## src/rtl/dmem_arbiter_if.sv

```systemverilog
// -----------------------------------------------------------------------------
// dmem_arbiter_if
// Bundles the requester-side handshake and the data-memory pins of the
// dmem_arbiter into one interface.
//   slave  : the arbiter's view (requests and memory read data in,
//            grants/responses and memory strobes/address/data out).
//   master : the environment's view (requesters plus the data memory).
// Signals:
//   req[1:0], we[1:0]        per-port request and write select
//   addr0/1, wdata0/1        per-port byte address and write data
//   gnt, err, rvalid [1:0]   grant, range-error and read-response pulses
//   rdata                    shared read data
//   mem_readEn, mem_writeEn  memory strobes
//   mem_address, mem_dataIn  memory address and write data
//   mem_dataOut              combinational memory read data
// -----------------------------------------------------------------------------
interface dmem_arbiter_if #(
    parameter int WORD_LEN = 32
);
    logic [1:0]          req;
    logic [1:0]          we;
    logic [WORD_LEN-1:0] addr0;
    logic [WORD_LEN-1:0] addr1;
    logic [WORD_LEN-1:0] wdata0;
    logic [WORD_LEN-1:0] wdata1;
    logic [1:0]          gnt;
    logic [1:0]          err;
    logic [1:0]          rvalid;
    logic [WORD_LEN-1:0] rdata;
    logic                mem_readEn;
    logic                mem_writeEn;
    logic [WORD_LEN-1:0] mem_address;
    logic [WORD_LEN-1:0] mem_dataIn;
    logic [WORD_LEN-1:0] mem_dataOut;

    modport slave (
        input  req, we, addr0, addr1, wdata0, wdata1, mem_dataOut,
        output gnt, err, rvalid, rdata,
               mem_readEn, mem_writeEn, mem_address, mem_dataIn
    );

    modport master (
        output req, we, addr0, addr1, wdata0, wdata1, mem_dataOut,
        input  gnt, err, rvalid, rdata,
               mem_readEn, mem_writeEn, mem_address, mem_dataIn
    );
endinterface

```

## src/rtl/dmem_arbiter.sv

```systemverilog
// -----------------------------------------------------------------------------
// dmem_arbiter
// Two-port round-robin arbiter/sequencer in front of the single-ported data
// memory. Port 0 is the CPU load/store port, port 1 an auxiliary master.
// An accepted request is registered in IDLE, driven onto the memory for one
// ACCESS cycle, range-checked, and answered with gnt (and err if out of range);
// reads return rvalid/rdata in the following cycle.
// Ports:
//   clk  : clock, rising edge
//   rst  : synchronous, active-high reset
//   bus  : dmem_arbiter_if.slave (requester handshake + memory pins)
// -----------------------------------------------------------------------------
module dmem_arbiter #(
    parameter int WORD_LEN  = 32,
    parameter int LOW_LIMIT = 1024,
    parameter int MEM_BYTES = 4096
) (
    input  logic           clk,
    input  logic           rst,
    dmem_arbiter_if.slave  bus
);

    localparam logic [WORD_LEN-1:0] ADDR_LO = WORD_LEN'(LOW_LIMIT);
    localparam logic [WORD_LEN-1:0] ADDR_HI = WORD_LEN'(MEM_BYTES - 4);

    typedef enum logic {
        IDLE   = 1'b0,
        ACCESS = 1'b1
    } state_t;

    state_t              state_q;
    state_t              state_d;

    logic                id_q;
    logic                we_q;
    logic [WORD_LEN-1:0] addr_q;
    logic [WORD_LEN-1:0] wdata_q;
    logic                oor_q;
    logic                last_q;

    logic [1:0]          rvalid_q;
    logic [WORD_LEN-1:0] rdata_q;

    logic                win;
    logic [WORD_LEN-1:0] sel_addr;
    logic [WORD_LEN-1:0] sel_aligned;
    logic                sel_oor;

    function automatic logic [1:0] onehot(input logic id);
        return id ? 2'b10 : 2'b01;
    endfunction

    // On a tie the port that was not granted last wins; last_q resets to 1
    // so the first tie after reset goes to port 0.
    always_comb begin
        win = 1'b0;
        if (bus.req == 2'b10) begin
            win = 1'b1;
        end else if (bus.req == 2'b11) begin
            win = ~last_q;
        end
    end

    assign sel_addr    = win ? bus.addr1 : bus.addr0;
    assign sel_aligned = sel_addr & ~WORD_LEN'(3);
    assign sel_oor     = (sel_aligned < ADDR_LO) || (sel_aligned > ADDR_HI);

    // State register
    always_ff @(posedge clk) begin
        if (rst) begin
            state_q <= IDLE;
        end else begin
            state_q <= state_d;
        end
    end

    // Next-state logic: every access takes exactly one ACCESS cycle.
    always_comb begin
        state_d = state_q;
        case (state_q)
            IDLE:    if (|bus.req) state_d = ACCESS;
            ACCESS:  state_d = IDLE;
            default: state_d = IDLE;
        endcase
    end

    // Request capture: the winner's request is frozen for the ACCESS cycle.
    always_ff @(posedge clk) begin
        if (rst) begin
            id_q    <= 1'b0;
            we_q    <= 1'b0;
            addr_q  <= '0;
            wdata_q <= '0;
            oor_q   <= 1'b0;
            last_q  <= 1'b1;
        end else if (state_q == IDLE && |bus.req) begin
            id_q    <= win;
            we_q    <= bus.we[win];
            addr_q  <= sel_aligned;
            wdata_q <= win ? bus.wdata1 : bus.wdata0;
            oor_q   <= sel_oor;
            last_q  <= win;
        end
    end

    // Read response: suppressed (out-of-range) reads still respond, with 0.
    always_ff @(posedge clk) begin
        if (rst) begin
            rvalid_q <= 2'b00;
            rdata_q  <= '0;
        end else begin
            rvalid_q <= 2'b00;
            if (state_q == ACCESS && !we_q) begin
                rvalid_q <= onehot(id_q);
                rdata_q  <= oor_q ? '0 : bus.mem_dataOut;
            end
        end
    end

    // Outputs: strobes only in an in-range ACCESS cycle.
    always_comb begin
        bus.gnt         = 2'b00;
        bus.err         = 2'b00;
        bus.mem_readEn  = 1'b0;
        bus.mem_writeEn = 1'b0;
        if (state_q == ACCESS) begin
            bus.gnt = onehot(id_q);
            if (oor_q) begin
                bus.err = onehot(id_q);
            end else begin
                bus.mem_writeEn = we_q;
                bus.mem_readEn  = ~we_q;
            end
        end
    end

    assign bus.mem_address = addr_q;
    assign bus.mem_dataIn  = wdata_q;
    assign bus.rvalid      = rvalid_q;
    assign bus.rdata       = rdata_q;

endmodule

```

## src/flat_wrapper.sv

```systemverilog
// flat-port wrapper written by rule: the top's interface ports become plain ports
module dmem_arbiter_flat 
#(
    parameter int WORD_LEN  = 32,
    parameter int LOW_LIMIT = 1024,
    parameter int MEM_BYTES = 4096
)
  (clk, rst, bus_req, bus_we, bus_addr0, bus_addr1, bus_wdata0, bus_wdata1, bus_mem_dataOut, bus_gnt, bus_err, bus_rvalid, bus_rdata, bus_mem_readEn, bus_mem_writeEn, bus_mem_address, bus_mem_dataIn);
  dmem_arbiter_if #(.WORD_LEN(WORD_LEN)) bus_i ();
  input  logic clk;
  input  logic rst;
  input wire logic [$bits(bus_i.req)-1:0] bus_req;
  input wire logic [$bits(bus_i.we)-1:0] bus_we;
  input wire logic [$bits(bus_i.addr0)-1:0] bus_addr0;
  input wire logic [$bits(bus_i.addr1)-1:0] bus_addr1;
  input wire logic [$bits(bus_i.wdata0)-1:0] bus_wdata0;
  input wire logic [$bits(bus_i.wdata1)-1:0] bus_wdata1;
  input wire logic [$bits(bus_i.mem_dataOut)-1:0] bus_mem_dataOut;
  output wire logic [$bits(bus_i.gnt)-1:0] bus_gnt;
  output wire logic [$bits(bus_i.err)-1:0] bus_err;
  output wire logic [$bits(bus_i.rvalid)-1:0] bus_rvalid;
  output wire logic [$bits(bus_i.rdata)-1:0] bus_rdata;
  output wire logic [$bits(bus_i.mem_readEn)-1:0] bus_mem_readEn;
  output wire logic [$bits(bus_i.mem_writeEn)-1:0] bus_mem_writeEn;
  output wire logic [$bits(bus_i.mem_address)-1:0] bus_mem_address;
  output wire logic [$bits(bus_i.mem_dataIn)-1:0] bus_mem_dataIn;
  assign bus_i.req = bus_req;
  assign bus_i.we = bus_we;
  assign bus_i.addr0 = bus_addr0;
  assign bus_i.addr1 = bus_addr1;
  assign bus_i.wdata0 = bus_wdata0;
  assign bus_i.wdata1 = bus_wdata1;
  assign bus_i.mem_dataOut = bus_mem_dataOut;
  assign bus_gnt = bus_i.gnt;
  assign bus_err = bus_i.err;
  assign bus_rvalid = bus_i.rvalid;
  assign bus_rdata = bus_i.rdata;
  assign bus_mem_readEn = bus_i.mem_readEn;
  assign bus_mem_writeEn = bus_i.mem_writeEn;
  assign bus_mem_address = bus_i.mem_address;
  assign bus_mem_dataIn = bus_i.mem_dataIn;
  dmem_arbiter #(.WORD_LEN(WORD_LEN), .LOW_LIMIT(LOW_LIMIT), .MEM_BYTES(MEM_BYTES)) u_core (.clk(clk), .rst(rst), .bus(bus_i));
endmodule
```

## config.mk

```make
export PLATFORM = asap7
export DESIGN_NAME = dmem_arbiter_flat
export DESIGN_NICKNAME = d
export VERILOG_FILES = /design/src/rtl/dmem_arbiter_if.sv /design/src/rtl/dmem_arbiter.sv /design/src/flat_wrapper.sv
export SDC_FILE = /design/constraint.sdc
export NUM_CORES = 1
export LEC_CHECK = 0
export ABC_AREA = 1
export ABC_CLOCK_PERIOD_IN_PS = 705
export BUFFER_PORTS_ARGS = -buffer_cell BUFx2_ASAP7_75t_R
export CORE_ASPECT_RATIO = 0.9
export CORE_MARGIN = 1
export CORE_UTILIZATION = 51
export CORNER = WC
export CTS_BUF_LIST = BUFx8_ASAP7_75t_R BUFx16f_ASAP7_75t_R
export DETAILED_ROUTE_END_ITERATION = 12
export PLACE_DENSITY = 0.95
export SLEW_MARGIN = 20
export SYNTH_ARGS = -nofsm -noshare
export SYNTH_HDL_FRONTEND = slang
export SYNTH_SLANG_ARGS = --single-unit
```

## constraint.sdc

```tcl
# times in ps, capacitances in fF
create_clock -name clk -period 705 [get_ports clk]
set_input_delay 141 -clock clk [delete_from_list [all_inputs] [get_ports clk]]
set_output_delay 141 -clock clk [all_outputs]
set_load 0.5 [all_outputs]
```

==> out/results.ini, run 1 <==
[setup_path]
rrSetupSlack_ps=230
startpoint_type=register
cp_slowest_cell=DFFHQNx1
worstPathCellList=OAI21x1 -> BUFx5 -> NOR2x1 -> NOR2x1 -> NOR2x1 -> NAND3x1 -> NOR2x1 -> AOI21x1
regToRegStartpoint=u_core.last_q
arrival_ps=532
critical_path.most_common_cell=NOR2x1
criticalPathCategory=reg2reg
cpPeakStageDelay_ps=105
r2r_cells=8
cp_max_fo=50
critPathBufInv=1
cpLargestDelayFamily=simple AND/OR/NAND/NOR gates
crit_required_ps=762
crit_path_end_kind=register
rr_endpoint=u_core.oor_q

[synthesis]
yosysUniqueCellTypes=22
synth_most_common_cell=INVx1
avgSynthCellArea_um2=0.116
syn_inst=659
synth_top_area_share_pct=38.6
yosysSeqAreaShare_pct=38.6
synth_area_leaders=DFFHQNx1 39%, OA21x2 14%, AND2x2 8.7%, INVx1 7.2%, NOR2x1 6.0%
synth_ff_type=DFFHQNx1
synthTopCellsByCount=125 x INVx1, 108 x OA21x2, 101 x DFFHQNx1
synth_area_leader_cell=DFFHQNx1
netlist_area_um2=76.3
synth_warnings=1
async_reset_ff_share_pct=0
ys_seq_elements=101

[finish]
syn_to_final_growth_pct=27.4
nNetsFinal=1052
num-fill-cells=755
antennaDiodeCount=0
drive_above_1_share_pct=54.7
fin_cells=975
fin_area_um2=97.2

[place]
gp_congestion=0.562
dp_hpwl_um=1380
port-buffer-count=263
dp.cells=959
placed_cell_area_um2=94.4

[hold_path]
whs_path_depth=1
hold_path.startpoint=u_core.id_q
hold_class=reg2reg
holdPathEnd=u_core.bus.rvalid[0]

[clock_tree]
cts_setup_buffers=0
cts_tree=built
cts-root-buf=BUFx8
cts_resized=0
clkLatencyLatePin_ps=79
htree_num_levels=3
clock_sinks=101
cts.clk_slew.worst_paths_ps=30
cts_made_buffers=9
cts_hold_buf=0
clockBufferDepth=2

[die]
rows=42
die_y_um=13.6
start_util_pct=52.4
core_um2=146
die_area_um2=203
pin_count=270
fp.dieW_um=14.9

[power]
total_power_mw=0.335
ir_worst_vdd_mv=1.78
powerDensity_nw_per_um2=3440
power_leakage_nw=1190

[global_routing]
grt_max_degree=77
grt-busiest-layer=M2
grt_pass1_wl_um=2850
grt_util_m3_pct=20.1
grtUsagem2_pct=23.3
track_usage_pct=10.9
grt_pass1_vias=6035
use_m4_pct=5.00
grt.overflow.total=0

[sta]
finalHoldWorstSlack_ps=103
rsz0062_at_grt=false
fmax_mhz=2110
finalClockSkew_ps=4.61
finalCriticalPeriod_ps=475
relSlewSlack_pct=29.9
fin_crit_sh_pct=67.4
hold_viol_final=0
setup_violations=0
tns_ps=0
worstMarginPinSlew_ps=224
drv_slew=0

[drt]
final_antenna_net_count=0
drc=0
dr.pass1.iters=6
num_vias=6125
drt_iter0_drc=146
via_per_inst=6.28
finalWirelength_um=1800
wl_per_cell_um=1.84

[job]
cap_violations=0

[run_status]
outcome=complete, no violations

-- through the flow --
step / util [%] / setup slack [ps]
5_1_grt: 66.7 / 211
3_3_place_gp: 64.8 / 168
4_1_cts: 66.7 / 236
6_report: 66.7 / 230
3_5_place_dp: 64.8 / 165
2_1_floorplan: - / 305
-- cell type report --
cell class / instances / area, um^2 / area share, %
tie cells: 2 / 0.0875 / 0.0900
flip-flops and latches: 101 / 29.5 / 30.3
clock buffers: 9 / 1.57 / 1.62
multi-input cells: 374 / 36.9 / 37.9
clock inverters: 7 / 1.21 / 1.24
well taps: 84 / 2.45 / 2.52
repair buffers: 270 / 19.8 / 20.4
inverters: 128 / 5.72 / 5.88
-- worst max-delay path by stage --
stage,end,startpoint,cells after the start
4_1_cts,u_core.oor_q,u_core.last_q,8
3_5_place_dp,u_core.oor_q,bus_req[0],10
3_3_place_gp,u_core.oor_q,bus_req[0],10
2_1_floorplan,u_core.oor_q,bus_req[1],8
6_report,u_core.oor_q,u_core.last_q,8
5_1_grt,u_core.oor_q,u_core.last_q,8
-- worst reg2reg max path: cells and delay by family (launching register included) --
| family | cells | stage delay (ps) |
|---|---|---|
| simple gates | 5 | 172 |
| buf+inv | 1 | 99 |
| compound gates | 2 | 77 |
| flops | 1 | 105 |
-- state kept, by name (all words and copies together) (netlist names) --
signal / flops
u_core.id_q: 1
u_core.oor_q: 1
u_core.bus.mem_address: 30
u_core.state_q: 1
u_core.bus.mem_dataIn: 32
u_core.bus.rvalid: 2
u_core.last_q: 1
u_core.we_q: 1
u_core.bus.rdata: 32
-- layout by cell type, fill, tap and decap left out, types with 2 or more instances in the layout --
cell	count
BUFx8	9
BUFx2	266
AOI21x1	20
INVx6	2
INVx1	122
TIELOx1	2
DFFHQNx1	101
AO21x1	42
INVx2	4
INVx3	2
NAND2x1	21
OA211x2	10
BUFx5	3
NOR2x1	52
AND3x1	5
AO22x1	32
OA21x2	108
INVx5	3
OAI21x1	4
AND2x2	76
-- routing by layer --
layer	up-vias	wire length [um]
M7	-	0
M5	0	144
M3	460	777
M4	148	232
M6	0	0
M2	3003	643
M1	2514	-
-- where the power goes --
group | leakage (nW) | switching [mW] | internal (mW)
registers | 280 | 0.00335 | 0.148
clock network | 44.4 | 0.0519 | 0.0403
logic | 867 | 0.0400 | 0.0499
-- cells by family (layout without fill, tap and decap cells) --
kind of cell           count (synthesis)  in the layout  synth area share, %
buffers and inverters                183            414                 13.0
AOI/OAI and AO/OA                    216            216                 30.0
DFF                                  101            101                 38.6
and+or+nand+nor                      158            158                 18.4
other                                  1              2               0.0573
(Power assumes the default switching activity.)
==> inputs of run 2 (changes only) <==
Settings changed: ABC_CLOCK_PERIOD_IN_PS 705 to 480, CORE_UTILIZATION 51 to 49, PLACE_DENSITY 0.95 to 0.93.
Clock period 705 ps to 480 ps, I/O delays scaled along.
==> run 2 against run 1 <==
Net effect:
- global-route usage shrank 0.66 points
- utilization shrank 2.3 points
- sequential cell count stayed put
- critical path depth down 5
- via count shrank 1.5%
- first-iteration DRC count is 47% lower
- non-clock buffer count up 8
- sequential power up 47%
- highest routed layer unchanged
- critical endpoint is now bus_mem_readEn
==> out/results.ini, run 2 (synthesized netlist as in run 1, its figures left out) <==
[run_status]
outcome=complete, no violations  ; unchanged

[sta]
finalCriticalPeriod_ps=453
tns_ps=0  ; unchanged
finalClockSkew_ps=4.32  ; was 4.61 ps
relSlewSlack_pct=29.9  ; about the same
drv_slew=0  ; unchanged
hold_viol_final=0  ; unchanged
setup_violations=0  ; unchanged
rsz0062_at_grt=false  ; unchanged
fin_crit_sh_pct=94.3
worstMarginPinSlew_ps=224  ; about the same
fmax_mhz=2210
timing.final.ws_setup_ps=27.2  ; was 230 ps
finalHoldWorstSlack_ps=68.1  ; was 103 ps

[finish]
fin_cells=985  ; was 975
nNetsFinal=1060  ; was 1052
syn_to_final_growth_pct=28.6  ; was 27.4%
antennaDiodeCount=0  ; unchanged
finish.utilization_pct=64.4  ; was 66.7%
fin_area_um2=98.1  ; was 97.2 um^2
drive_above_1_share_pct=54.9  ; was 54.7%
num-fill-cells=857  ; was 755
mostFrequentLayoutCells=266 x BUFx2, 123 x INVx1, 108 x OA21x2  ; was 266 x BUFx2, 122 x INVx1, 108 x OA21x2
final_common_cell=BUFx2  ; unchanged

[drt]
dr.pass1.iters=2  ; was 6
drt_iter0_drc=77  ; was 146
finalWirelength_um=1770  ; was 1800 um
via_per_inst=6.12  ; was 6.28
num_vias=6033  ; was 6125
final_antenna_net_count=0  ; unchanged
wl_per_cell_um=1.80  ; was 1.84 um
drc=0  ; unchanged

[place]
gp_congestion=0.569  ; was 0.562
dp.cells=969  ; was 959
dp_slack_ps=35.9  ; was 165 ps
placed_cell_area_um2=95.6  ; was 94.4 um^2
port-buffer-count=263  ; unchanged
dp_hpwl_um=1370  ; was 1380 um

[clock_tree]
cts_hold_buf=0  ; unchanged
clock_sinks=101  ; unchanged
cts-root-buf=BUFx8  ; unchanged
cts_setup_buffers=0  ; unchanged
cts_resized=0  ; unchanged
htree_num_levels=3  ; unchanged
clkLatencyLatePin_ps=78  ; was 79 ps
clockBufferDepth=2  ; unchanged
cts_made_buffers=9  ; unchanged
cts.clk_slew.worst_paths_ps=29  ; was 30 ps
cts_tree=built  ; unchanged

[setup_path]
rr_endpoint=u_core.bus.mem_address[4]  ; was u_core.oor_q
crit_required_ps=384  ; was 762 ps
arrival_ps=357  ; was 532 ps
regToRegStartpoint=u_core.state_q  ; was u_core.last_q
rrSetupSlack_ps=55  ; was 230 ps
cpLargestDelayFamily=simple AND/OR/NAND/NOR gates  ; unchanged
crit_path_end_kind=output pin  ; was register
cp_max_fo=16  ; was 50
cp_slowest_cell=AND3x1  ; was DFFHQNx1
startpoint_type=register  ; unchanged
criticalPathCategory=reg2out  ; was reg2reg
worstPathCellList=INVx1 -> AND3x1 -> BUFx2  ; was OAI21x1 -> BUFx5 -> NOR2x1 -> NOR2x1 -> NOR2x1 -> NAND3x1 -> NOR2x1 -> AOI21x1
critPathBufInv=2  ; was 1
r2r_cells=5  ; was 8
cpPeakStageDelay_ps=103  ; was 105 ps

[die]
fp.dieW_um=15.2  ; was 14.9 um
die_area_um2=210  ; was 203 um^2
die_y_um=13.8  ; was 13.6 um
pin_count=270  ; unchanged
rows=43  ; was 42
core_um2=152  ; was 146 um^2
start_util_pct=50.1  ; was 52.4%

[power]
power_switching_mw=0.134  ; was 0.0953 mW
p_comb_share_pct=27.0  ; was 27.1%
seqPwrFrac_pct=44.6  ; was 45.3%
p_clk_share_pct=28.4  ; was 27.6%
power_leakage_nw=1220  ; was 1190 nW
p_int_mw=0.364  ; was 0.238 mW
ir_worst_vdd_mv=2.73  ; was 1.78 mV
powerDensity_nw_per_um2=5090  ; was 3440 nW/um^2
total_power_mw=0.500  ; was 0.335 mW
p_sw_share_pct=26.9  ; was 28.4%

[global_routing]
grt.overflow.total=0  ; unchanged
track_usage_pct=10.2  ; was 10.9%
grt_max_degree=77  ; unchanged
grt_pass1_vias=5855  ; was 6035
grt_pass1_wl_um=2770  ; was 2850 um

[hold_path]
holdPathEnd=u_core.last_q  ; was u_core.bus.rvalid[0]
whs_path_depth=2  ; was 1
hold_class=in2reg  ; was reg2reg
hold_path.startpoint=rst  ; was u_core.id_q

[job]
cap_violations=0  ; unchanged

run 2: changes by cell type in the layout (fill, tap and decap cells not counted), sizes merged:
cell     delta
BUF        +10
CKINVDC     -2
run 2: routing by layer:
metal	up-vias	routed length [um]	track usage, %	part of all wire, %
M3	394	748	18.3	42
M7	-	0	0	0
M4	148	248	5.64	14
M2	2961	635	22.0	36
M5	0	136	4.85	7.7
M1	2530	-	-	-
M6	0	0	0	0
run 2: layout make-up:
cell class	count	area (um^2)	area share (%)
tie	2	0.0875	0.0892
clock inverter	5	0.481	0.490
sequential	101	29.5	30.0
inverter	128	5.70	5.81
clock buffer	11	2.07	2.11
timing repair buffer	278	20.9	21.3
multi-input combinational	374	36.9	37.6
tap	86	2.51	2.56
run 2: worst max path at each step:
stage,start,end,cells past startpoint
after floorplan,u_core.last_q,u_core.oor_q,9
after global placement,bus_req[1],u_core.bus.mem_address[9],7
after detailed placement,bus_req[1],u_core.bus.mem_dataIn[9],7
after CTS,u_core.state_q,bus_mem_readEn,3
after global routing,u_core.state_q,bus_mem_readEn,3
final,u_core.state_q,bus_mem_readEn,3
run 2: power groups by stage:
stage | sequential, mW | clock, mW | combinational (mW)
after CTS | 0.223 | 0.143 | 0.136
after global routing | 0.223 | 0.149 | 0.143
after global placement | 0.230 | 0 | 0.134
after floorplan | 0.229 | 0 | 0.0943
after detailed placement | 0.230 | 0 | 0.135
final | 0.223 | 0.142 | 0.135
==> inputs of run 3 (changes only) <==
Settings changed: CORE_ASPECT_RATIO 0.9 to unset, CORE_MARGIN 1 to 1.2.
==> run 3 against run 2 <==
Net effect:
- global-route usage fell by 0.28 points
- utilization rose by 1.0 points
- critical path type unchanged
- clock skew barely moved
- cell area rose by 0.59%
- count of clock-buffer cells in the layout rose by 1
- power rose by 2.8%
- die area rose by 5.6%
- combinational power barely moved
- fmax rose by 5.1%
- worst hold slack improved by 0.58 ps
- setup slack improved by 22 ps
- critical path depth did not move
- largest power group unchanged
==> out/results.ini, run 3 (synthesized netlist as in run 1, its figures left out) <==
[clock_tree]
cts_hold_buf=0  ; unchanged
clockBufferDepth=2  ; unchanged
cts_tree=built  ; unchanged
clock_sinks=101  ; unchanged
htree_num_levels=3  ; unchanged
clkLatencyLatePin_ps=77  ; was 78 ps
cts_setup_buffers=0  ; unchanged
cts.clk_slew.worst_paths_ps=28  ; was 29 ps
cts-root-buf=BUFx8  ; unchanged
cts_made_buffers=9  ; unchanged
cts_resized=0  ; unchanged

[hold_path]
hold_class=in2reg  ; unchanged
whs_path_depth=2  ; unchanged

[sta]
tns_ps=0  ; unchanged
relSlewSlack_pct=47.9  ; was 29.9%
drv_slew=0  ; unchanged
finalClockSkew_ps=4.35  ; was 4.32 ps
rsz0062_at_grt=false  ; unchanged
finalCriticalPeriod_ps=431  ; was 453 ps
fmax_mhz=2320  ; was 2210 MHz
hold_viol_final=0  ; unchanged
setup_violations=0  ; unchanged
fin_crit_sh_pct=89.7  ; was 94.3%
worstMarginPinSlew_ps=167  ; was 224 ps
finalHoldWorstSlack_ps=68.7  ; was 68.1 ps

[drt]
dr.pass1.iters=4  ; was 2
final_antenna_net_count=0  ; unchanged
wl_per_cell_um=1.86  ; was 1.80 um
via_per_inst=6.30  ; was 6.12
drc=0  ; unchanged
drt_iter0_drc=111  ; was 77
num_vias=6243  ; was 6033
finalWirelength_um=1850  ; was 1770 um

[place]
dp.cells=975  ; was 969
port-buffer-count=263  ; unchanged
dp_hpwl_um=1460  ; was 1370 um
gp_congestion=0.558  ; was 0.569

[setup_path]
worstPathCellList=INVx1 -> AND3x1 -> BUFx2  ; unchanged
criticalPathCategory=reg2out  ; unchanged
cp_slowest_cell=AND3x1  ; unchanged
arrival_ps=335  ; was 357 ps
r2r_cells=6  ; was 5
crit_path_end_kind=output pin  ; unchanged
startpoint_type=register  ; unchanged
cp_max_fo=13  ; was 16
cpPeakStageDelay_ps=88  ; was 103 ps
crit_required_ps=384  ; about the same

[die]
pin_count=270  ; unchanged
die_y_um=14.9  ; was 13.8 um
fp.dieW_um=14.9  ; was 15.2 um
core_um2=151  ; was 152 um^2
start_util_pct=50.6  ; was 50.1%
rows=45  ; was 43
die_area_um2=221  ; was 210 um^2

[finish]
drive_above_1_share_pct=55.0  ; was 54.9%
final_common_cell=BUFx2  ; unchanged
nNetsFinal=1062  ; was 1060
mostFrequentLayoutCells=269 x BUFx2, 123 x INVx1, 108 x OA21x2  ; was 266 x BUFx2, 123 x INVx1, 108 x OA21x2
finish.utilization_pct=65.4  ; was 64.4%
fin_cells=991  ; was 985
antennaDiodeCount=0  ; unchanged
syn_to_final_growth_pct=29.3  ; was 28.6%

[global_routing]
grt.overflow.total=0  ; unchanged
track_usage_pct=9.95  ; was 10.2%
grt_pass1_wl_um=2860  ; was 2770 um
grt_max_degree=42  ; was 77
use_m4_pct=5.07  ; was 5.64%
grt_util_m3_pct=16.8  ; was 18.3%
grt_pass1_vias=5843  ; was 5855
grt-busiest-layer=M2  ; unchanged
grtUsagem2_pct=21.1  ; was 22.0%

[power]
powerDensity_nw_per_um2=5200  ; was 5090 nW/um^2
power_leakage_nw=1220  ; about the same
ir_worst_vdd_mv=2.26  ; was 2.73 mV
total_power_mw=0.513  ; was 0.500 mW

[job]
cap_violations=0  ; unchanged

[run_status]
outcome=complete, no violations  ; unchanged

==> run 3: cell types whose count changed in the layout (fill, tap and decap cells not counted), sizes merged <==
cell and delta:
BUF +3, INV -2, CKINVDC +1
==> run 3: routing by layer <==
layer	vias to the layer above	part of all wire, %	wire length, um
M4	159	12	226
M3	459	41	760
M2	3091	36	665
M1	2534	-	-
M7	-	0	0
M5	0	10	193
M6	0	0	0
==> run 3: stage by stage <==
step | instance area (um^2) | setup WS (ps)
after floorplan | 76.4 | 114
after global placement | 95.6 | 42.4
after detailed placement | 95.6 | 40.8
after CTS | 98.7 | 42.4
after global routing | 98.7 | 27.4
final | 98.7 | 49.3
==> run 3: path summary, 6_finish.rpt <==
path	startpoint	slack, ps	to
hold reg to reg	u_core.id_q	98	u_core.bus.rvalid[0]
setup / recovery	u_core.state_q	49	bus_mem_readEn
hold / removal	rst	69	u_core.last_q
setup reg to reg	u_core.last_q	66	u_core.id_q
==> run 3: critical path, delay by kind of cell (launching register included) <==
family / cells / cell delay (ps)
simple gates: 1 / 88
buf+inv: 2 / 85
flops: 1 / 82
==> run 3: where the power goes <==
group          leakage [nW]  internal, mW  switching, mW
Sequential              280         0.218        0.00466
Combinational           887        0.0745         0.0591
Clock                  56.0        0.0861         0.0701
Total                  1220         0.378          0.134
==> run 3: layout make-up <==
cell class              instances  area [um^2]
flip-flops and latches        101         29.5
tie cells                       2       0.0875
clock inverters                 4        0.539
repair buffers                280         20.9
inverters                     128         5.69
clock buffers                  12         2.54
multi-input cells             374         36.9
well taps                      90         2.62
fillers                       790         52.2
